This run uses the ASAP7 PDK with modified .lib files. The gates' delay, capacitance and power values were changed, so the results differ from those of the original ASAP7. The other PDK files (.lef, .gds, wire RC) are unchanged.

[config.mk]
export PLATFORM = asap7
export DESIGN_NAME = count_seq_decoder
export DESIGN_NICKNAME = d
export VERILOG_FILES = /design/src/rtl/count_seq_decoder.sv
export SDC_FILE = /design/constraint.sdc
export NUM_CORES = 1
export LEC_CHECK = 0
export BUFFER_PORTS_ARGS = -buffer_cell BUFx3_ASAP7_75t_R
export CORE_MARGIN = 0.5
export CORE_UTILIZATION = 57
export CORNER = TC
export DETAILED_ROUTE_END_ITERATION = 12
export HOLD_SLACK_MARGIN = 12.0
export PLACE_DENSITY = 0.89
export SYNTH_ARGS = -nofsm -noshare
export SYNTH_HDL_FRONTEND = slang
export SYNTH_SLANG_ARGS = --single-unit
export TC_NLDM_LIB_FILES = /design/modified/asap7sc7p5t_AO_RVT_TT_nldm_211120.lib /design/modified/asap7sc7p5t_INVBUF_RVT_TT_nldm_220122.lib /design/modified/asap7sc7p5t_OA_RVT_TT_nldm_211120.lib /design/modified/asap7sc7p5t_SIMPLE_RVT_TT_nldm_211120.lib /design/modified/asap7sc7p5t_SEQ_RVT_TT_nldm_220123.lib
[constraint.sdc]
# times in ps, capacitances in fF
create_clock -name clk -period 570 [get_ports clk]
set_clock_uncertainty 5 [all_clocks]
set_input_delay 28.5 -clock clk [delete_from_list [all_inputs] [get_ports clk]]
set_output_delay 28.5 -clock clk [all_outputs]
set_load 0.5 [all_outputs]
[src/rtl/count_seq_decoder.sv]
// Locks onto a 3-bit counter stream (binary or Gray order), reports the decoded
// sequence index, flags illegal steps, mode switches and wraps, and counts errors.
module count_seq_decoder #(
  parameter int ERR_W = 8
) (
  input  logic             clk,
  input  logic             reset,
  input  logic             clr,
  input  logic             in_valid,
  input  logic [2:0]       in_code,
  output logic             locked,
  output logic             mode,
  output logic [2:0]       dec_value,
  output logic             parity_flag,
  output logic             seq_err,
  output logic             mode_chg,
  output logic             wrap,
  output logic [ERR_W-1:0] err_count
);

  typedef enum logic [1:0] {
    IDLE  = 2'd0,
    HAVE1 = 2'd1,
    BIN   = 2'd2,
    GRAY  = 2'd3
  } state_e;

  function automatic logic [2:0] bin_next(input logic [2:0] x);
    return x + 3'd1;
  endfunction

  function automatic logic [2:0] gray_next(input logic [2:0] x);
    logic [2:0] n;
    case (x)
      3'd0:    n = 3'd1;
      3'd1:    n = 3'd3;
      3'd3:    n = 3'd2;
      3'd2:    n = 3'd6;
      3'd6:    n = 3'd7;
      3'd7:    n = 3'd5;
      3'd5:    n = 3'd4;
      default: n = 3'd0;  // 4 -> 0
    endcase
    return n;
  endfunction

  function automatic logic [2:0] gray2bin(input logic [2:0] g);
    logic [2:0] b;
    b[2] = g[2];
    b[1] = b[2] ^ g[1];
    b[0] = b[1] ^ g[0];
    return b;
  endfunction

  state_e           state_q, state_d;
  logic [2:0]       prev_q, prev_d;
  logic             locked_d, mode_d, parity_d;
  logic             seq_err_d, mode_chg_d, wrap_d;
  logic [2:0]       dec_d;
  logic [ERR_W-1:0] err_d;
  logic             bin_hit, gray_hit;

  // Neither successor function maps a value to itself, so a repeated sample
  // naturally falls out as "no match".
  assign bin_hit  = (in_code == bin_next(prev_q));
  assign gray_hit = (in_code == gray_next(prev_q));

  // NOTE: every signal written here gets a default first, so no path can leave
  // one unassigned and infer a latch.
  always_comb begin
    state_d    = state_q;
    prev_d     = prev_q;
    dec_d      = dec_value;
    parity_d   = parity_flag;
    seq_err_d  = 1'b0;
    mode_chg_d = 1'b0;
    wrap_d     = 1'b0;
    err_d      = err_count;

    if (clr) begin
      state_d = IDLE;
      err_d   = '0;
    end else if (in_valid) begin
      prev_d   = in_code;
      parity_d = ^in_code;
      case (state_q)
        IDLE: state_d = HAVE1;
        HAVE1: begin
          if (bin_hit && !gray_hit)      state_d = BIN;
          else if (gray_hit && !bin_hit) state_d = GRAY;
          else if (!bin_hit && !gray_hit) seq_err_d = 1'b1;
        end
        // The match for the current mode is tested first so ambiguous steps
        // (0->1, 6->7) never flip the mode.
        BIN: begin
          if (bin_hit) state_d = BIN;
          else if (gray_hit) begin
            state_d    = GRAY;
            mode_chg_d = 1'b1;
          end else begin
            state_d   = HAVE1;
            seq_err_d = 1'b1;
          end
        end
        default: begin  // GRAY
          if (gray_hit) state_d = GRAY;
          else if (bin_hit) begin
            state_d    = BIN;
            mode_chg_d = 1'b1;
          end else begin
            state_d   = HAVE1;
            seq_err_d = 1'b1;
          end
        end
      endcase

      dec_d  = (state_d == GRAY) ? gray2bin(in_code) : in_code;
      wrap_d = (state_q == BIN || state_q == GRAY) && (state_d == state_q) &&
               (dec_value == 3'd7) && (dec_d == 3'd0);

      if (seq_err_d && (err_count != '1)) err_d = err_count + ERR_W'(1);
    end

    locked_d = (state_d == BIN) || (state_d == GRAY);
    mode_d   = (state_d == GRAY);
  end

  // NOTE: sequential state uses non-blocking assignments so every register
  // samples the pre-edge values regardless of statement order.
  always_ff @(posedge clk or posedge reset) begin
    if (reset) begin
      state_q     <= IDLE;
      prev_q      <= '0;
      locked      <= 1'b0;
      mode        <= 1'b0;
      dec_value   <= '0;
      parity_flag <= 1'b0;
      seq_err     <= 1'b0;
      mode_chg    <= 1'b0;
      wrap        <= 1'b0;
      err_count   <= '0;
    end else begin
      state_q     <= state_d;
      prev_q      <= prev_d;
      locked      <= locked_d;
      mode        <= mode_d;
      dec_value   <= dec_d;
      parity_flag <= parity_d;
      seq_err     <= seq_err_d;
      mode_chg    <= mode_chg_d;
      wrap        <= wrap_d;
      err_count   <= err_d;
    end
  end

endmodule

[asap7_excerpts/config.mk]
# Excerpt of asap7/config.mk
# The design's config.mk overrides what is set with ?=.
export DONT_USE_CELLS          = *x1p*_ASAP7* *xp*_ASAP7*
export DONT_USE_CELLS          += SDF* ICG*
export MIN_ROUTING_LAYER       ?= M2
export MIN_CLK_ROUTING_LAYER   ?= M4
export MAX_ROUTING_LAYER       ?= M7
[asap7_excerpts/tech.lef]
# Excerpt of asap7/lef/asap7_tech_1x_201209.lef
LAYER M1
  TYPE ROUTING ;
  DIRECTION VERTICAL ;
  PITCH 0.036 ;
  WIDTH 0.018 ;
END M1
LAYER M2
  TYPE ROUTING ;
  DIRECTION HORIZONTAL ;
  WIDTH 0.018 ;
  PITCH 0.045 0.036 ;
END M2
LAYER M3
  TYPE ROUTING ;
  DIRECTION VERTICAL ;
  PITCH 0.036 ;
  WIDTH 0.018 ;
END M3
LAYER M4
  TYPE ROUTING ;
  DIRECTION HORIZONTAL ;
  PITCH 0.048 ;
  WIDTH 0.024 ;
END M4
LAYER M5
  TYPE ROUTING ;
  DIRECTION VERTICAL ;
  PITCH 0.048 ;
  WIDTH 0.024 ;
END M5
LAYER M6
  TYPE ROUTING ;
  DIRECTION HORIZONTAL ;
  PITCH 0.064 ;
  WIDTH 0.032 ;
END M6
LAYER M7
  TYPE ROUTING ;
  DIRECTION VERTICAL ;
  PITCH 0.064 ;
  WIDTH 0.032 ;
  TYPE ROUTING ;
  DIRECTION VERTICAL ;
END M7
# Excerpt of asap7/lef/asap7sc7p5t_28_R_1x_220121a.lef
SITE asap7sc7p5t
  CLASS CORE ;
  SIZE 0.054 BY 0.270 ;
END asap7sc7p5t
[asap7_excerpts/setRC.tcl]
# Excerpt of asap7/setRC.tcl
# Resistance in kohm and capacitance in fF, per um of wire. Final timing uses extracted values instead.
set_layer_rc -layer M2 -resistance 4.62311E-02 -capacitance 1.84542E-01
set_layer_rc -layer M3 -resistance 3.63251E-02 -capacitance 1.53955E-01
set_layer_rc -layer M4 -resistance 2.03083E-02 -capacitance 1.89434E-01
set_layer_rc -layer M5 -resistance 1.93005E-02 -capacitance 1.71593E-01
set_layer_rc -layer M6 -resistance 1.18619E-02 -capacitance 1.76146E-01
set_layer_rc -layer M7 -resistance 1.25311E-02 -capacitance 1.47030E-01
set_wire_rc -signal -resistance 3.23151E-02 -capacitance 1.73323E-01
set_wire_rc -clock -resistance 5.13971E-02 -capacitance 1.44549E-01
[asap7_excerpts/modified/cells.lib]
/* modified .lib (not the original values) */
/* Excerpt of the modified library that the flow read. It holds, for a selection of cell families,
   the type with the most total area after synthesis (run 1). It also covers part of the worst setup
   path after synthesis (run 1). Some of that path's arcs have their delay table, with only the
   index points near the path's slews and loads. Where several tables fit an arc's edges, the
   slowest sets its delay; tables that set no delay on this path are left out. Further tables are
   examples, with their first few index points only. All files have the units and conditions of the
   first. Other cells, attributes and tables are omitted. */
/* /design/modified/asap7sc7p5t_AO_RVT_TT_nldm_211120.lib (modified) */
library (asap7sc7p5t_AO_RVT_TT_nldm_211120) {
  delay_model : table_lookup;
  capacitive_load_unit (1,ff);
  leakage_power_unit : "1pW";
  time_unit : "1ps";
  voltage_unit : "1V";
  input_threshold_pct_fall : 50;
  input_threshold_pct_rise : 50;
  nom_voltage : 0.7;
  output_threshold_pct_fall : 50;
  output_threshold_pct_rise : 50;
  slew_lower_threshold_pct_fall : 10;
  slew_lower_threshold_pct_rise : 10;
  slew_upper_threshold_pct_fall : 90;
  slew_upper_threshold_pct_rise : 90;
  lu_table_template (delay_template_7x7_x1) {
    variable_1 : input_net_transition;
    variable_2 : total_output_net_capacitance;
  }
  cell (AO21x1_ASAP7_75t_R) {
    area : 0.08748;
    leakage_power () {
      value : 105.56;
    }
    pin (Y) {
      direction : output;
      function : "(A1 * A2) + (B)";
      max_capacitance : 46.08;
    }
    pin (A1) {
      direction : input;
      capacitance : 0.600507;
      rise_capacitance : 0.600507;
      fall_capacitance : 0.591277;
    }
    pin (A2) {
      direction : input;
      capacitance : 0.615622;
      rise_capacitance : 0.615622;
      fall_capacitance : 0.615179;
    }
    pin (B) {
      direction : input;
      capacitance : 0.616396;
      rise_capacitance : 0.609671;
      fall_capacitance : 0.616396;
    }
  }
  cell (AOI221x1_ASAP7_75t_R) {
    area : 0.20412;
    pin (Y) {
      direction : output;
      function : "(!A1 * !B1 * !C) + (!A1 * !B2 * !C) + (!A2 * !B1 * !C) + (!A2 * !B2 * !C)";
      max_capacitance : 46.08;
      timing () {
        related_pin : "C";
        timing_sense : negative_unate;
        timing_type : combinational;
        when : "(A1 * !A2 * B1 * !B2)";
        cell_fall (delay_template_7x7_x1) {
          index_1 ("20, 40");
          index_2 ("2.88, 5.76, 11.52");
          values ( \
            "38.1283, 58.871, 99.7269", \
            "48.3594, 68.9292, 109.858" \
          );
        }
      }
    }
    pin (A1) {
      direction : input;
      capacitance : 0.952859;
      rise_capacitance : 0.934816;
      fall_capacitance : 0.952859;
    }
    pin (A2) {
      direction : input;
      capacitance : 0.902299;
      rise_capacitance : 0.89293;
      fall_capacitance : 0.902299;
    }
    pin (B1) {
      direction : input;
      capacitance : 0.952517;
      rise_capacitance : 0.939079;
      fall_capacitance : 0.952517;
    }
    pin (B2) {
      direction : input;
      capacitance : 0.908393;
      rise_capacitance : 0.901692;
      fall_capacitance : 0.908393;
    }
    pin (C) {
      direction : input;
      capacitance : 0.938794;
      rise_capacitance : 0.938794;
      fall_capacitance : 0.937999;
    }
  }
}
/* /design/modified/asap7sc7p5t_INVBUF_RVT_TT_nldm_220122.lib (modified) */
library (asap7sc7p5t_INVBUF_RVT_TT_nldm_211120) {
  lu_table_template (delay_template_7x7_x1) {
    variable_1 : input_net_transition;
    variable_2 : total_output_net_capacitance;
  }
  power_lut_template (power_template_7x7_x1) {
    variable_1 : input_transition_time;
    variable_2 : total_output_net_capacitance;
  }
  cell (BUFx12f_ASAP7_75t_R) {
    area : 0.26244;
    pin (Y) {
      direction : output;
      function : "A";
      max_capacitance : 368.64;
      timing () {
        related_pin : "A";
        timing_sense : positive_unate;
        timing_type : combinational;
        cell_fall (delay_template_7x7_x1) {
          index_1 ("20, 40");
          index_2 ("5.76, 11.52");
          values ( \
            "33.9473, 37.6497", \
            "43.3144, 47.1391" \
          );
        }
      }
    }
    pin (A) {
      direction : input;
      capacitance : 1.96802;
      rise_capacitance : 1.96802;
      fall_capacitance : 1.96678;
    }
  }
  cell (BUFx2_ASAP7_75t_R) {
    area : 0.0729;
    leakage_power () {
      value : 88.6769;
    }
    pin (Y) {
      direction : output;
      function : "A";
      max_capacitance : 92.16;
    }
    pin (A) {
      direction : input;
      capacitance : 0.448794;
      rise_capacitance : 0.448794;
      fall_capacitance : 0.448753;
    }
  }
  cell (INVx1_ASAP7_75t_R) {
    area : 0.04374;
    leakage_power () {
      value : 24.0446;
    }
    pin (Y) {
      direction : output;
      function : "!A";
      max_capacitance : 46.08;
      internal_power () {
        related_pin : "A";
        rise_power (power_template_7x7_x1) {
          index_1 ("5, 10");
          index_2 ("0.72, 1.44, 2.88");
          values ( \
            "0.132518, 0.135985, 0.138328", \
            "0.126698, 0.129969, 0.130971" \
          );
        }
      }
    }
    pin (A) {
      direction : input;
      capacitance : 0.694319;
      rise_capacitance : 0.694319;
      fall_capacitance : 0.694005;
    }
  }
  cell (INVx8_ASAP7_75t_R) {
    area : 0.1458;
    pin (Y) {
      direction : output;
      function : "!A";
      max_capacitance : 368.64;
      timing () {
        related_pin : "A";
        timing_sense : negative_unate;
        timing_type : combinational;
        cell_rise (delay_template_7x7_x1) {
          index_1 ("10, 20");
          index_2 ("5.76, 11.52");
          values ( \
            "12.1163, 16.2872", \
            "15.9418, 21.3347" \
          );
        }
      }
    }
    pin (A) {
      direction : input;
      capacitance : 5.16384;
      rise_capacitance : 5.16384;
      fall_capacitance : 5.16081;
    }
  }
}
/* /design/modified/asap7sc7p5t_OA_RVT_TT_nldm_211120.lib (modified) */
library (asap7sc7p5t_OA_RVT_TT_nldm_211120) {
  lu_table_template (delay_template_7x7_x1) {
    variable_1 : input_net_transition;
    variable_2 : total_output_net_capacitance;
  }
  power_lut_template (power_template_7x7_x1) {
    variable_1 : input_transition_time;
    variable_2 : total_output_net_capacitance;
  }
  cell (OA211x2_ASAP7_75t_R) {
    area : 0.11664;
    pin (Y) {
      direction : output;
      function : "(A1 * B * C) + (A2 * B * C)";
      max_capacitance : 92.16;
      timing () {
        related_pin : "B";
        timing_sense : positive_unate;
        timing_type : combinational;
        when : "(A1 * A2 * C)";
        cell_fall (delay_template_7x7_x1) {
          index_1 ("5, 10, 20");
          index_2 ("1.44, 2.88");
          values ( \
            "38.9499, 43.4", \
            "40.8873, 45.3747", \
            "44.5507, 49.0165" \
          );
        }
      }
    }
    pin (A1) {
      direction : input;
      capacitance : 0.356307;
      rise_capacitance : 0.35268;
      fall_capacitance : 0.356307;
    }
    pin (A2) {
      direction : input;
      capacitance : 0.377343;
      rise_capacitance : 0.377155;
      fall_capacitance : 0.377343;
    }
    pin (B) {
      direction : input;
      capacitance : 0.287483;
      rise_capacitance : 0.287483;
      fall_capacitance : 0.282911;
    }
    pin (C) {
      direction : input;
      capacitance : 0.295251;
      rise_capacitance : 0.295251;
      fall_capacitance : 0.288975;
    }
  }
  cell (OA21x2_ASAP7_75t_R) {
    area : 0.10206;
    leakage_power () {
      value : 120.919;
    }
    pin (Y) {
      direction : output;
      function : "(A1 * B) + (A2 * B)";
      max_capacitance : 92.16;
      internal_power () {
        related_pin : "B";
        when : "(!A1 * A2)";
        rise_power (power_template_7x7_x1) {
          index_1 ("5, 10, 20");
          index_2 ("1.44, 2.88");
          values ( \
            "0.168199, 0.176327", \
            "0.164614, 0.172497", \
            "0.160561, 0.164211" \
          );
        }
      }
    }
    pin (A1) {
      direction : input;
      capacitance : 0.404919;
      rise_capacitance : 0.399416;
      fall_capacitance : 0.404919;
    }
    pin (A2) {
      direction : input;
      capacitance : 0.42697;
      rise_capacitance : 0.426265;
      fall_capacitance : 0.42697;
    }
    pin (B) {
      direction : input;
      capacitance : 0.418037;
      rise_capacitance : 0.418037;
      fall_capacitance : 0.412531;
    }
  }
}
/* /design/modified/asap7sc7p5t_SIMPLE_RVT_TT_nldm_211120.lib (modified) */
library (asap7sc7p5t_SIMPLE_RVT_TT_nldm_211120) {
  lu_table_template (delay_template_7x7_x1) {
    variable_1 : input_net_transition;
    variable_2 : total_output_net_capacitance;
  }
  cell (AND2x2_ASAP7_75t_R) {
    area : 0.08748;
    leakage_power () {
      value : 119.829;
    }
    pin (Y) {
      direction : output;
      function : "(A * B)";
      max_capacitance : 92.16;
      timing () {
        related_pin : "A";
        timing_sense : positive_unate;
        timing_type : combinational;
        cell_rise (delay_template_7x7_x1) {
          index_1 ("5, 10, 20");
          index_2 ("1.44, 2.88, 5.76");
          values ( \
            "25.5081, 30.2117, 38.3839", \
            "27.0981, 31.7876, 39.9913", \
            "30.1285, 34.81, 42.9927" \
          );
        }
      }
    }
    pin (A) {
      direction : input;
      capacitance : 0.376994;
      rise_capacitance : 0.376994;
      fall_capacitance : 0.36668;
    }
    pin (B) {
      direction : input;
      capacitance : 0.410531;
      rise_capacitance : 0.410299;
      fall_capacitance : 0.410531;
    }
  }
  cell (MAJx2_ASAP7_75t_R) {
    area : 0.13122;
    leakage_power () {
      value : 145.514;
    }
    pin (Y) {
      direction : output;
      function : "(A * B) + (A * C) + (B * C)";
      max_capacitance : 92.16;
      timing () {
        related_pin : "A";
        timing_sense : positive_unate;
        timing_type : combinational;
        cell_rise (delay_template_7x7_x1) {
          index_1 ("5, 10, 20");
          index_2 ("1.44, 2.88");
          values ( \
            "25.0775, 29.5274", \
            "26.7845, 31.2256", \
            "30.5278, 34.9515" \
          );
        }
      }
    }
    pin (A) {
      direction : input;
      capacitance : 0.484071;
      rise_capacitance : 0.483776;
      fall_capacitance : 0.484071;
    }
    pin (B) {
      direction : input;
      capacitance : 0.913445;
      rise_capacitance : 0.906204;
      fall_capacitance : 0.913445;
    }
    pin (C) {
      direction : input;
      capacitance : 0.776798;
      rise_capacitance : 0.776798;
      fall_capacitance : 0.776124;
    }
  }
  cell (NAND2x1_ASAP7_75t_R) {
    area : 0.08748;
    leakage_power () {
      value : 63.8648;
    }
    pin (Y) {
      direction : output;
      function : "(!A) + (!B)";
      max_capacitance : 46.08;
      timing () {
        related_pin : "A";
        timing_sense : negative_unate;
        timing_type : combinational;
        cell_rise (delay_template_7x7_x1) {
          index_1 ("5, 10, 20");
          index_2 ("0.72, 1.44");
          values ( \
            "9.85825, 12.6742", \
            "11.4879, 14.3963", \
            "14.9632, 17.8168" \
          );
        }
      }
    }
    pin (A) {
      direction : input;
      capacitance : 1.0694;
      rise_capacitance : 1.0694;
      fall_capacitance : 1.03029;
    }
    pin (B) {
      direction : input;
      capacitance : 1.06956;
      rise_capacitance : 1.06795;
      fall_capacitance : 1.06956;
    }
  }
  cell (NOR2x1_ASAP7_75t_R) {
    area : 0.08748;
    leakage_power () {
      value : 37.7489;
    }
    pin (Y) {
      direction : output;
      function : "(!A * !B)";
      max_capacitance : 46.08;
      timing () {
        related_pin : "A";
        timing_sense : negative_unate;
        timing_type : combinational;
        cell_rise (delay_template_7x7_x1) {
          index_1 ("5, 10");
          index_2 ("0.72, 1.44, 2.88");
          values ( \
            "9.78094, 12.7377, 18.5626", \
            "11.3655, 14.3456, 20.2008" \
          );
        }
      }
    }
    pin (A) {
      direction : input;
      capacitance : 1.05143;
      rise_capacitance : 1.01193;
      fall_capacitance : 1.05143;
    }
    pin (B) {
      direction : input;
      capacitance : 1.06804;
      rise_capacitance : 1.06804;
      fall_capacitance : 1.06545;
    }
  }
  cell (OR3x1_ASAP7_75t_R) {
    area : 0.08748;
    leakage_power () {
      value : 81.0049;
    }
    pin (Y) {
      direction : output;
      function : "(A) + (B) + (C)";
      max_capacitance : 46.08;
      timing () {
        related_pin : "B";
        timing_sense : positive_unate;
        timing_type : combinational;
        cell_fall (delay_template_7x7_x1) {
          index_1 ("80, 160");
          index_2 ("0.72, 1.44, 2.88");
          values ( \
            "40.5035, 44.1669, 50.1126", \
            "50.1167, 54.0336, 60.2645" \
          );
        }
      }
    }
    pin (A) {
      direction : input;
      capacitance : 0.632915;
      rise_capacitance : 0.632915;
      fall_capacitance : 0.630671;
    }
    pin (B) {
      direction : input;
      capacitance : 0.591776;
      rise_capacitance : 0.579665;
      fall_capacitance : 0.591776;
    }
    pin (C) {
      direction : input;
      capacitance : 0.592082;
      rise_capacitance : 0.578841;
      fall_capacitance : 0.592082;
    }
  }
  cell (TIEHIx1_ASAP7_75t_R) {
    area : 0.04374;
    leakage_power () {
      value : 0.762845;
    }
    pin (H) {
      direction : output;
      function : "1";
    }
  }
  cell (XNOR2x2_ASAP7_75t_R) {
    area : 0.16038;
    leakage_power () {
      value : 208.153;
    }
    pin (Y) {
      direction : output;
      function : "(A * B) + (!A * !B)";
      max_capacitance : 92.16;
      timing () {
        related_pin : "A";
        timing_sense : positive_unate;
        timing_type : combinational;
        when : "B";
        cell_rise (delay_template_7x7_x1) {
          index_1 ("5, 10, 20");
          index_2 ("1.44, 2.88, 5.76");
          values ( \
            "25.0254, 29.2488, 36.5017", \
            "26.3449, 30.5677, 37.8221", \
            "28.914, 33.1229, 40.3502" \
          );
        }
      }
    }
    pin (A) {
      direction : input;
      capacitance : 1.06992;
      rise_capacitance : 1.06523;
      fall_capacitance : 1.06992;
    }
    pin (B) {
      direction : input;
      capacitance : 1.03438;
      rise_capacitance : 1.03438;
      fall_capacitance : 0.919347;
    }
  }
}
/* /design/modified/asap7sc7p5t_SEQ_RVT_TT_nldm_220123.lib (modified) */
library (asap7sc7p5t_SEQ_RVT_TT_nldm_220123) {
  lu_table_template (delay_template_7x7) {
    variable_1 : input_net_transition;
    variable_2 : total_output_net_capacitance;
  }
  power_lut_template (passive_power_template_7x1) {
    variable_1 : input_transition_time;
  }
  cell (DFFASRHQNx1_ASAP7_75t_R) {
    area : 0.37908;
    leakage_power () {
      value : 230.844;
    }
    pin (QN) {
      direction : output;
      function : "IQN";
      max_capacitance : 46.08;
      timing () {
        related_pin : "CLK";
        timing_sense : non_unate;
        timing_type : rising_edge;
        cell_fall (delay_template_7x7) {
          index_1 ("5, 10");
          index_2 ("1.44, 2.88");
          values ( \
            "73.2476, 84.6923", \
            "75.421, 86.8712" \
          );
        }
      }
    }
    pin (CLK) {
      direction : input;
      capacitance : 0.384206;
      rise_capacitance : 0.384206;
      fall_capacitance : 0.38271;
      internal_power () {
        when : "(!D * !RESETN * !SETN * !QN)";
        rise_power (passive_power_template_7x1) {
          index_1 ("5, 10");
          values ( \
            "0.20026, 0.198081" \
          );
        }
      }
    }
    pin (D) {
      direction : input;
      capacitance : 0.466194;
      rise_capacitance : 0.466194;
      fall_capacitance : 0.463767;
    }
    pin (RESETN) {
      direction : input;
      capacitance : 0.614026;
      rise_capacitance : 0.614026;
      fall_capacitance : 0.611979;
    }
    pin (SETN) {
      direction : input;
      capacitance : 0.895944;
      rise_capacitance : 0.894109;
      fall_capacitance : 0.895944;
    }
    ff (IQN,IQNN) {
      clear : "!SETN";
      clocked_on : "CLK";
      next_state : "!D";
      preset : "!RESETN";
    }
  }
}
The following results are with the modified .lib, not the original.
# Yosys cells after proc, flatten, opt, wreduce, memory -nomap -nowiden
# Index checks and enable logic that the tools add are counted.
op_classes:
  muxes: 37
  n_eq_ne: 17
  add_sub_neg: 2
  reduce_logical: 20
  bitwise: 3
op_table:
  columns: ["cell", "n"]
  rows:
  - ["$mux 8", 3]
  - ["$mux 2", 11]
  - ["$pmux 3 s7", 1]
  - ["$mux 1", 19]
  - ["$eq 3x3->1 const B", 4]
  - ["$eq 2x2->1 const B", 5]
  - ["$add 8x1->8 const B", 1]
  - ["$ne 8x8->1 const B", 1]
  - ["$logic_and 1x1->1", 7]
  - ["$eq 3x2->1 const B", 2]
  - ["$eq 3x3->1", 2]
  - ["$logic_not 3->1", 2]
  - ["$pmux 2 s3", 1]
  - ["$reduce_and 2->1", 2]
  - ["$reduce_bool 2->1", 2]
  - ["$add 3x1->3 const B", 1]
  - ["$eq 3x1->1 const B", 1]
  - ["$pmux 1 s3", 1]
  - ["$reduce_xor 3->1", 1]
  - ["$eq 2x1->1 const B", 1]
  - ["$eq 2x2->1", 1]
  - ["$logic_not 1->1", 2]
  - ["$logic_not 2->1", 1]
  - ["$logic_or 1x1->1", 2]
  - ["4 further kinds", 5]
totals:
  ff_bits: 22

# Logic depth before layout (Yosys ltp)
# Gate-level depths: netlist (run 1).
logic_depth:
  ltp_word: 15
  ltp_mapped: 10
  ltp_nobuf: 7

# Worst setup path before layout (run 1)
# No wires, ideal clock.
synth_path:
  path_kind: "register -> register"
  startpoint: "register, netlist name dec_value[2]"
  endpoint: "register err_count[6]"
  setup_slack_ps: 117.9
  arrival_time_ps: 436.6
  synth_period_minus_slack_ps: 452.1
  path_stages_with_launch: 11
  n_path_buf: 3
  cell_sequence: "DFFASRHQNx1 > BUFx12f > INVx8 > OR4x1 > AO33x2 > AOI221x1 > OR3x1 > BUFx6f > OR5x1 > OA211x2 > BUFx6f"
synth_lines:
  columns: ["element", "line", "rtl"]
  rows:
  - ["end signal, assigned", "152", "err_count <= err_d;"]
  - ["end, declared", "18", "output logic [ERR_W-1:0] err_count"]

# Cells and area after synthesis (run 1), for the excerpt's cell types
synth_cell_usage:
  columns: ["lib_cell", "n", "total_area_um2"]
  rows:
  - ["DFFASRHQNx1", 20, 7.582]
  - ["OA21x2", 11, 1.123]
  - ["INVx1", 25, 1.094]
  - ["BUFx2", 13, 0.948]
  - ["AO21x1", 10, 0.875]
  - ["OR3x1", 9, 0.787]
  - ["XNOR2x2", 4, 0.642]
  - ["AND2x2", 7, 0.612]
  - ["NOR2x1", 7, 0.612]
  - ["BUFx12f", 2, 0.525]
  - ["OA211x2", 4, 0.467]
  - ["NAND2x1", 4, 0.350]
  - ["MAJx2", 2, 0.262]
  - ["AOI221x1", 1, 0.204]
  - ["INVx8", 1, 0.146]
  - ["TIEHIx1", 1, 0.044]
  - ["types not in the excerpt (18)", 43, 5.132]
  - ["total", 164, 21.403]

# Worst setup path after synthesis (run 1), arc by arc
# No wires, ideal clock.
synth_path_start:
  path_kind: "register -> register"
  launch_clock_arrival_ps: 0.0
synth_arcs:
  columns: ["lib_cell", "arc", "edge_in_out", "in_slew_ps", "output_load_fF", "arc_delay_ps", "t_out_ps"]
  rows:
  - ["DFFASRHQNx1", "CLK -> QN", "rise -> fall", 0.0, 1.97, 75.3, 75.3]
  - ["BUFx12f", "A -> Y", "fall -> fall", 39.8, 9.75, 45.9, 121.1]
  - ["INVx8", "A -> Y", "fall -> rise", 19.1, 3.43, 13.5, 134.6]
  - ["OR4x1", "D -> Y", "rise -> rise", 13.9, 0.46, 16.0, 150.6]
  - ["AO33x2", "A2 -> Y", "rise -> rise", 7.7, 1.45, 45.2, 195.8]
  - ["AOI221x1", "C -> Y", "rise -> fall", 23.7, 4.06, 48.5, 244.3]
  - ["OR3x1", "B -> Y", "fall -> fall", 91.7, 1.01, 43.4, 287.7]
  - ["BUFx6f", "A -> Y", "fall -> fall", 15.1, 7.90, 36.4, 324.1]
  - ["OR5x1", "E -> Y", "fall -> fall", 21.5, 0.28, 44.1, 368.1]
  - ["OA211x2", "B -> Y", "fall -> fall", 12.5, 1.01, 40.4, 408.6]
  - ["BUFx6f", "A -> Y", "fall -> fall", 15.7, 0.46, 28.0, 436.6]
synth_path_end:
  arrival_time_ps: 436.6
  required_ps: 554.5
  setup_slack_ps: 117.9

The following results are with the modified .lib, not the original.
==> results.yml, run 1 <==
timing:
  finalHoldViolations: 0
  worstMarginPinSlew_ps: 202
  slew_headroom: 0.368
  final.period_utilization: 0.849
  tns_ps: 0
  fmax_ghz: 2.07
  setup_viol_count_final: 0
  finalCriticalPeriod_ps: 484
  rsz0062_at_grt: "false"
  drv_slew: 0
die:
  io_pins: 24
  initial_core_util: 0.596
  die_w_um: 7.13
  die_height_um: 7.13
  coreArea_um2: 35.9
  dieArea_um2: 50.8
  fp-row-count: 22
clock_tree:
  numCtsBuffers: 3
  cts_tree: "done"
  clk_latency_ps: 73
  cts.clk_slew.worst_paths_ps: 51
  cts_setup_buffers: 0
  h-tree-depth: 1
  cts.sinks: 20
  clock-root-buffer: "BUFx2"
  cts.path.max_buffers: 2
worst_setup_path:
  cp-startpoint: "dec_value[2]"
  r2r-end: "err_count[4]"
  cp_slowest_cell: "DFFASRHQNx1"
  cp_max_fo: 10
  worstSetupEndpointType: "register"
  critPathBufInv: 1
  critical_path_class: "reg2reg"
  path_cells: "INVx8, OR4x1, AO33x2, AOI221x1, OR3x1, NOR3x1, AOI211x1"
  cp_top_family: "compound AO/OA/AOI/OAI gates"
  reg2reg_depth: 7
  rrSetupSlack_ps: 86
  cp_data_arrival_time_ps: 529
  crit_required_ps: 615
  r2r-start: "dec_value[2]"
  slowest_delay_ps: 141
  worst_setup_path_start_kind: "register"
hold_path:
  hp-class: "in2async"
detailed_routing:
  first_pass_iters: 3
  ant_nets: 0
  totalWireLength_um: 360
  drc: 0
  wl_m2_um: 133
  drtIter0Drc: 30
  vias: 1512
  routed-wl-m4_um: 21
  wl_m3_um: 193
  post_drt_wl_per_cell_um: 1.49
  routed_via_density: 6.25
placed_design:
  port_buffers: 23
  place_congestion: 0.487
  place_hpwl_um: 266
synthesis:
  synth-seq-cells: 20
  synth_ff_type: "DFFASRHQNx1"
  synth.distinct_cells: 34
  yosysWarnings: 1
  synth_most_common_cell: "INVx1"
  syn_area_um2: 21.4
  ys_seq_area_frac: 0.354
  yosysTopAreaCellShare: 0.354
  yosys-top-cells-count: "25 x INVx1, 20 x DFFASRHQNx1, 13 x BUFx2"
  syn_inst: 164
  async_flop_share: 1.00
  yosys-top-cells-area: "DFFASRHQNx1 35%, OA21x2 5.2%, INVx1 5.1%"
  avgSynthCellArea_um2: 0.131
  synth_top_area_cell: "DFFASRHQNx1"
finish:
  syn2layout_area_growth_pct: 12.9
  nFillCells: 198
  fin_nets: 206
  drive_gt1_frac: 0.399
  num_antenna_cells: 0
status:
  status: "complete, no violations"
global_route:
  grtUsageTotal: 0.0955
  globalRouteOverflowTotal: 0
  grt_pass1_vias: 1460
  grt_max_degree: 21
  grt_pass1_wl_um: 615
job:
  cap_violations: 0
pwr:
  p_per_area_nw_per_um2: 3070
  p_leak_uw: 0.0127
  p_total_uw: 74.2
  peakVddDrop_v: 0.000988
==> where the power goes <==
group | switching (uW) | internal [uW] | total (uW) | leakage (uW)
Clock | 11.5 | 5.36 | 16.8 | 0.000157
Combinational | 15.5 | 15.0 | 30.6 | 0.0101
Sequential | 3.90 | 22.9 | 26.8 | 0.00249
==> cell families (layout without fill, tap and decap cells) <==
group | count (synthesis) | after routing | share of synthesized area
AND/OR/NAND/NOR | 49 | 49 | 0.223
other | 1 | 20 | 0.00204
XOR/XNOR | 7 | 7 | 0.0531
flip-flops | 20 | 20 | 0.354
AO/OA/AOI/OAI | 35 | 35 | 0.181
adder cells (fa/ha/maj) | 2 | 2 | 0.0123
buffers and inverters | 50 | 65 | 0.174
==> metrics by stage <==
step,util,hold slack [ps],cell area [um^2],setup WS (ps),instances
final,0.673,18.7,24.2,86.2,242
after detailed placement,0.647,65.8,23.2,100,229
after CTS,0.673,15.4,24.2,92.1,242
after global routing,0.673,15.1,24.2,70.6,242
after floorplan,-,39.8,22.2,118,183
after global placement,0.647,63.9,23.2,110,229
==> state kept, by name, indices dropped and copies added (netlist names) <==
name / count
dec_value: 3
err_count: 8
locked: 1
mode: 1
mode_chg: 1
parity_flag: 1
prev_q: 2
seq_err: 1
state_q: 1
wrap: 1
==> repair_timing <==
| action | CTS | global route |
|---|---|---|
| hold buffers | 9 | 0 |
| hold endpoints to repair | 34 | 0 |
| resized for setup | 0 | 0 |
| setup endpoints to repair | 0 | 0 |
==> area by class of cell <==
class / count / area, um^2 / area share
clock buffer: 3 / 0.219 / 0.00905
clock inverter: 1 / 0.0583 / 0.00241
inverter: 29 / 1.44 / 0.0597
multi-input combinational: 93 / 10.0 / 0.416
sequential: 20 / 7.58 / 0.314
tap: 44 / 1.28 / 0.0531
tie: 20 / 0.875 / 0.0362
timing repair buffer: 32 / 2.67 / 0.110
==> cell usage in the layout (no fill, tap or decap), types with 2 or more instances in the layout <==
cell type     n
INVx1        25
BUFx3        23
DFFASRHQNx1  20
TIEHIx1      20
BUFx2        12
OA21x2       11
AO21x1       10
OR3x1         9
AND2x2        7
NOR2x1        7
OR4x1         7
OR4x2         5
NAND2x1       4
OA211x2       4
XNOR2x2       4
OAI21x1       4
OR5x1         3
AND3x1        3
XOR2x2        2
INVx3         2
INVx2         2
NOR3x1        2
MAJx2         2
OR2x2         2
==> layer usage <==
layer	vias to the layer above	track usage	part of all wire
M1	584	-	-
M2	824	0.211	0.37
M3	86	0.204	0.54
M4	18	0.0160	0.058
M5	0	0.0332	0.033
M6	0	0	0
M7	-	0	0
==> worst register-to-register path: stages (launching register included) <==
cell and delay (ps):
DFFASRHQNx1 141, INVx8 26, OR4x1 40, AO33x2 62
AOI221x1 65, OR3x1 62, NOR3x1 35, AOI211x1 26
==> how the worst max path moves through the flow <==
stage	to	depth (start not counted)
floorplan	err_count[6]	10
global placement	err_count[6]	7
detailed placement	err_count[6]	7
CTS	err_count[4]	7
global route	err_count[4]	7
finish	err_count[4]	7
Note: power is estimated with default switching activity, not from simulation.
==> run 2: changes to the inputs <==
--- a/config.mk
+++ b/config.mk
@@ -7,11 +7,11 @@
 export LEC_CHECK = 0
 export BUFFER_PORTS_ARGS = -buffer_cell BUFx3_ASAP7_75t_R
 export CORE_MARGIN = 0.5
-export CORE_UTILIZATION = 57
+export CORE_UTILIZATION = 52
 export CORNER = TC
 export DETAILED_ROUTE_END_ITERATION = 12
 export HOLD_SLACK_MARGIN = 12.0
-export PLACE_DENSITY = 0.89
+export PLACE_DENSITY = 0.86
 export SYNTH_ARGS = -nofsm -noshare
 export SYNTH_HDL_FRONTEND = slang
 export SYNTH_SLANG_ARGS = --single-unit
==> constraint.sdc (replaced) <==
# times in ps, capacitances in fF
create_clock -name clk -period 430 [get_ports clk]
set_clock_uncertainty 5 [all_clocks]
set_input_delay 21.5 -clock clk [delete_from_list [all_inputs] [get_ports clk]]
set_output_delay 21.5 -clock clk [all_outputs]
set_load 0.5 [all_outputs]
The following results are with the modified .lib, not the original.
==> run 2 against run 1 <==
  * Worst setup slack worse by 80 ps
  * Utilization is 3.5 points lower
  * Fmax rose by 14%
  * Power rose by 41%
  * Largest power group unchanged
  * Wire length down 5.8%
  * Final area rose by 4.4%
  * Critical path depth increased by 1
  * Worst hold slack got worse by 4.1 ps
==> results.yml, run 2 (synthesis results as in run 1) <==
status:
  status: "complete, no violations"
detailed_routing:
  totalWireLength_um: 339
  vias: 1519
  drtIter0Drc: 34
  first_pass_iters: 3
  drc: 0
  ant_nets: 0
  post_drt_wl_per_cell_um: 1.33
  routed_via_density: 5.96
global_route:
  grt_pass1_vias: 1440
  grt_busiest_layer: "M2"
  grtUsageTotal: 0.0836
  grtUsagem3: 0.165
  grt_max_degree: 21
  grt_pass1_wl_um: 603
  globalRouteOverflowTotal: 0
  grt_use_m4: 0.0141
  grtUsagem2: 0.193
timing:
  finalHoldViolations: 0
  drv_slew: 0
  slew_headroom: 0.371
  final.period_utilization: 0.986
  setup_viol_count_final: 0
  rsz0062_at_grt: "true"
  worstMarginPinSlew_ps: 201
  timing.hold.ws_ps: 14.6
  fmax_ghz: 2.36
  finalCriticalPeriod_ps: 424
finish:
  final_util: 0.638
  layout_common_cells: "31 x BUFx3, 25 x INVx1, 20 x DFFASRHQNx1, 20 x TIEHIx1, 14 x BUFx2"
  regMostFlops: "err_count"
  fin_nets: 217
  num_antenna_cells: 0
  final_common_cell: "BUFx3"
  top_regs: "err_count (8), dec_value (3), prev_q (2)"
  drive_gt1_frac: 0.435
  largest_reg_flops: 8
  syn2layout_area_growth_pct: 17.9
pwr:
  peakVddDrop_v: 0.00160
  p_per_area_nw_per_um2: 4130
  p_leak_uw: 0.0136
worst_setup_path:
  worst_setup_path_start_kind: "register"
  r2r-start: "dec_value[2]"
  slowest_delay_ps: 85
  r2r-end: "err_count[7]"
  cp_data_arrival_time_ps: 471
  crit_required_ps: 477
  worstSetupEndpointType: "register"
  cp_slowest_cell: "DFFASRHQNx1"
  cp_top_family: "simple AND/OR/NAND/NOR gates"
  cp_max_fo: 10
  reg2reg_depth: 8
  path_cells: "BUFx6f, INVx8, OR4x1, AO33x2, AOI221x1, OR3x2, OR4x2, AOI21x1"
  rrSetupSlack_ps: 6
  critical_path_class: "reg2reg"
  critPathBufInv: 2
die:
  die_height_um: 7.42
  initial_core_util: 0.541
  fp-row-count: 23
  dieArea_um2: 55.0
  die_w_um: 7.42
  io_pins: 24
  coreArea_um2: 39.6
placed_design:
  place_congestion: 0.474
  port_buffers: 23
  place_hpwl_um: 254
clock_tree:
  numCtsBuffers: 3
  clk_latency_ps: 75
  cts.sinks: 20
  cts.clk_slew.worst_paths_ps: 54
  h-tree-depth: 1
  clock-root-buffer: "BUFx2"
  cts.path.max_buffers: 2
  cts_tree: "done"
hold_path:
  hp-class: "in2reg"
  min_from: "in_valid"
  min_to: "mode"
  hold_path_depth: 5
job:
  cap_violations: 0
-- run 2: what timing repair did --
action                     in CTS  in global routing
hold buffers                   11                  0
cloned                          0                  0
setup buffers                   3                  0
setup endpoints to repair       6                  7
hold endpoints to repair       34                  0
gates resized for setup         1                  0
pin swaps                       0                  1
-- run 2: final cells by class --
cell class	instances	area, um^2
tap	46	1.34
clock buffer	3	0.219
timing repair buffer	43	3.66
sequential	20	7.58
fill	236	14.3
tie	20	0.875
clock inverter	1	0.0583
multi-input combinational	93	10.1
inverter	29	1.44
-- run 2: routing by layer --
layer  vias up  routed length [um]
M1         606                   -
M2         837                 140
M3          61                 167
M4          15                  19
M5           0                  13
M6           0                   0
M7           -                   0
-- run 2: through the flow --
stage	instance area [um^2]	std cells	setup WS, ps	power, uW	setup TNS (ps)
4_1_cts	25.2	255	4.95	104	0
3_5_place_dp	23.9	237	-9.28	78.4	-26.1
2_1_floorplan	22.3	183	-20.1	74.6	-32.0
5_1_grt	25.2	255	-7.29	109	-22.6
3_3_place_gp	23.9	237	-5.09	78.0	-8.80
6_report	25.2	255	5.82	104	0
-- run 2: how the worst max path moves through the flow --
stage | from | to | slack (ps) | cells past startpoint
final | dec_value[2] | err_count[7] | 6 | 8
after floorplan | dec_value[2] | err_count[6] | -20 | 10
after global routing | prev_q[1] | err_count[4] | -7 | 7
after detailed placement | dec_value[2] | err_count[4] | -9 | 8
after CTS | prev_q[1] | err_count[4] | 5 | 7
after global placement | dec_value[2] | err_count[4] | -5 | 8
-- run 2: worst reg2reg max path, stage by stage, from the launching register on --
cell         delay, ps
DFFASRHQNx1         85
BUFx6f              46
INVx8               18
OR4x1               17
AO33x2              49
AOI221x1            49
OR3x2               67
OR4x2               49
AOI21x1             18
-- run 2: report_power, final --
group	total [uW]	internal [uW]	switching, uW
clock	23.3	7.12	16.2
sequential	33.2	30.3	2.95
combinational	47.6	24.4	23.2
total	104	61.8	42.4
==> run 3: changes to the inputs <==
--- a/config.mk
+++ b/config.mk
@@ -7,11 +7,11 @@
 export LEC_CHECK = 0
 export BUFFER_PORTS_ARGS = -buffer_cell BUFx3_ASAP7_75t_R
 export CORE_MARGIN = 0.5
-export CORE_UTILIZATION = 52
+export CORE_UTILIZATION = 57
 export CORNER = TC
 export DETAILED_ROUTE_END_ITERATION = 12
 export HOLD_SLACK_MARGIN = 12.0
-export PLACE_DENSITY = 0.86
+export PLACE_DENSITY = 0.89
 export SYNTH_ARGS = -nofsm -noshare
 export SYNTH_HDL_FRONTEND = slang
 export SYNTH_SLANG_ARGS = --single-unit
==> constraint.sdc (replaced) <==
# times in ps, capacitances in fF
create_clock -name clk -period 455 [get_ports clk]
set_clock_uncertainty 5 [all_clocks]
set_input_delay 22.75 -clock clk [delete_from_list [all_inputs] [get_ports clk]]
set_output_delay 22.75 -clock clk [all_outputs]
set_load 0.5 [all_outputs]
The following results are with the modified .lib, not the original.
==> run 3 against run 2 <==
  * Critical path depth fell by 1
  * Die area down 7.6%
  * Sequential share of layout area is 0.40 points higher
  * Clock-buffer cell count is the same
  * Worst hold slack better by 1.6 ps
  * Utilization is 5.5 points higher
  * Power shrank 9.5%
  * Worst setup slack improved by 17 ps
  * Wire length is 7.1% higher
  * Sequential power fell by 3%
  * Largest power group unchanged
==> results.yml, run 3 (synthesis results as in run 1) <==
finish:
  syn2layout_area_growth_pct: 16.4
  nFillCells: 187
  layout_common_cells: "26 x BUFx3, 25 x INVx1, 20 x DFFASRHQNx1, 20 x TIEHIx1, 17 x BUFx2"
  final_cells: 250
  drive_gt1_frac: 0.427
  regMostFlops: "err_count"
  top_regs: "err_count (8), dec_value (3), prev_q (2)"
  largest_reg_flops: 8
  final_common_cell: "BUFx3"
  num_antenna_cells: 0
  final_cell_area_um2: 24.9
  fin_nets: 215
timing:
  final.period_utilization: 0.950
  rsz0062_at_grt: "false"
  worstMarginPinSlew_ps: 201
  slew_headroom: 0.371
  finalCriticalPeriod_ps: 432
  finalHoldViolations: 0
  fmax_ghz: 2.31
  drv_slew: 0
  setup_viol_count_final: 0
worst_setup_path:
  path_cells: "INVx2, OR4x1, AO33x2, AOI221x1, OR3x2, OR4x2, AOI21x1"
  slowest_delay_ps: 118
  r2r-end: "err_count[7]"
  worstSetupEndpointType: "register"
  worst_setup_path_start_kind: "register"
  reg2reg_depth: 7
  critical_path_class: "reg2reg"
  cp_max_fo: 10
  critPathBufInv: 1
  cp_slowest_cell: "DFFASRHQNx1"
  cp_top_family: "simple AND/OR/NAND/NOR gates"
  rrSetupSlack_ps: 23
  crit_required_ps: 498
  r2r-start: "prev_q[1]"
  cp_data_arrival_time_ps: 475
pwr:
  p_per_area_nw_per_um2: 3790
  p_leak_uw: 0.0134
  peakVddDrop_v: 0.00134
clock_tree:
  numCtsBuffers: 3
  h-tree-depth: 1
  cts.sinks: 20
  clk_latency_ps: 71
  cts.path.max_buffers: 2
  clock-root-buffer: "BUFx2"
  cts_tree: "done"
  cts.clk_slew.worst_paths_ps: 45
global_route:
  grtUsageTotal: 0.0976
  grt_pass1_wl_um: 627
  globalRouteOverflowTotal: 0
  grt_max_degree: 21
  grt_pass1_vias: 1465
detailed_routing:
  routed-wl-m4_um: 25
  wl_m2_um: 130
  totalWireLength_um: 363
  drc: 0
  ant_nets: 0
  routed_via_density: 6.10
  drtIter0Drc: 28
  first_pass_iters: 2
  wl_m3_um: 197
  vias: 1526
  post_drt_wl_per_cell_um: 1.45
placed_design:
  port_buffers: 23
  place_hpwl_um: 268
  placed_cell_area_um2: 23.4
  dp_cells: 231
  place_congestion: 0.495
die:
  io_pins: 24
  die_height_um: 7.13
  dieArea_um2: 50.8
  fp-row-count: 22
  coreArea_um2: 35.9
  die_w_um: 7.13
  initial_core_util: 0.596
job:
  cap_violations: 0
status:
  status: "complete, no violations"
hold_path:
  hp-class: "in2async"
-- run 3: changes by cell type in the layout (fill, tap and decap cells not counted) --
cell   previous run  this run
INVx2             2         1
BUFx2            14        17
BUFx3            31        26
-- run 3: worst min-delay path, cell delays in order --
cell and delay (ps):
BUFx2 23, BUFx3 27, INVx1 81
-- run 3: per-layer routing --
layer	part of all wire	GRT usage	vias to the layer above
M1	-	-	601
M2	0.36	0.220	816
M3	0.54	0.210	91
M4	0.069	0.0177	18
M5	0.025	0.0260	0
M6	0	0	0
M7	0	0	-
-- run 3: stage by stage --
| step | hold WS, ps | TNS, ps | total power [uW] | util | worst slack (ps) |
|---|---|---|---|---|---|
| floorplan | 34.1 | 0 | 70.1 | - | 2.93 |
| CTS | 17.9 | 0 | 94.0 | 0.693 | 3.80 |
| global route | 20.2 | 0 | 98.1 | 0.693 | 12.0 |
| detailed placement | 59.2 | -0.313 | 71.9 | 0.652 | -0.160 |
| finish | 16.2 | 0 | 94.3 | 0.693 | 22.7 |
| global placement | 58.0 | 0 | 71.2 | 0.652 | 8.08 |
-- run 3: repair_timing --
action,in CTS,in global routing
endpoints found under the setup margin,4,2
hold endpoints to repair,34,0
setup buffers,2,0
hold buffers,14,0
gates resized for setup,0,1
cloned,0,0
-- run 3: layout make-up --
class	instances	area (um^2)	share of cell area
clock buffer	3	0.219	0.00878
inverter	29	1.44	0.0580
multi-input combinational	93	10.1	0.404
sequential	20	7.58	0.304
tap	44	1.28	0.0515
tie	20	0.875	0.0351
timing repair buffer	41	3.44	0.138
-- run 3: worst max-delay path by stage --
stage	startpoint	depth (start not counted)	end	slack, ps
floorplan	dec_value[2]	10	err_count[6]	3
global placement	dec_value[2]	7	err_count[6]	8
detailed placement	dec_value[2]	7	err_count[7]	-0.2
CTS	prev_q[1]	7	err_count[4]	4
global route	prev_q[1]	7	err_count[4]	12
finish	prev_q[1]	7	err_count[7]	23
-- run 3: power by group --
group | internal [uW] | switching, uW | total [uW]
registers | 28.6 | 3.51 | 32.2
clock network | 6.12 | 13.3 | 19.4
logic | 21.5 | 21.2 | 42.7
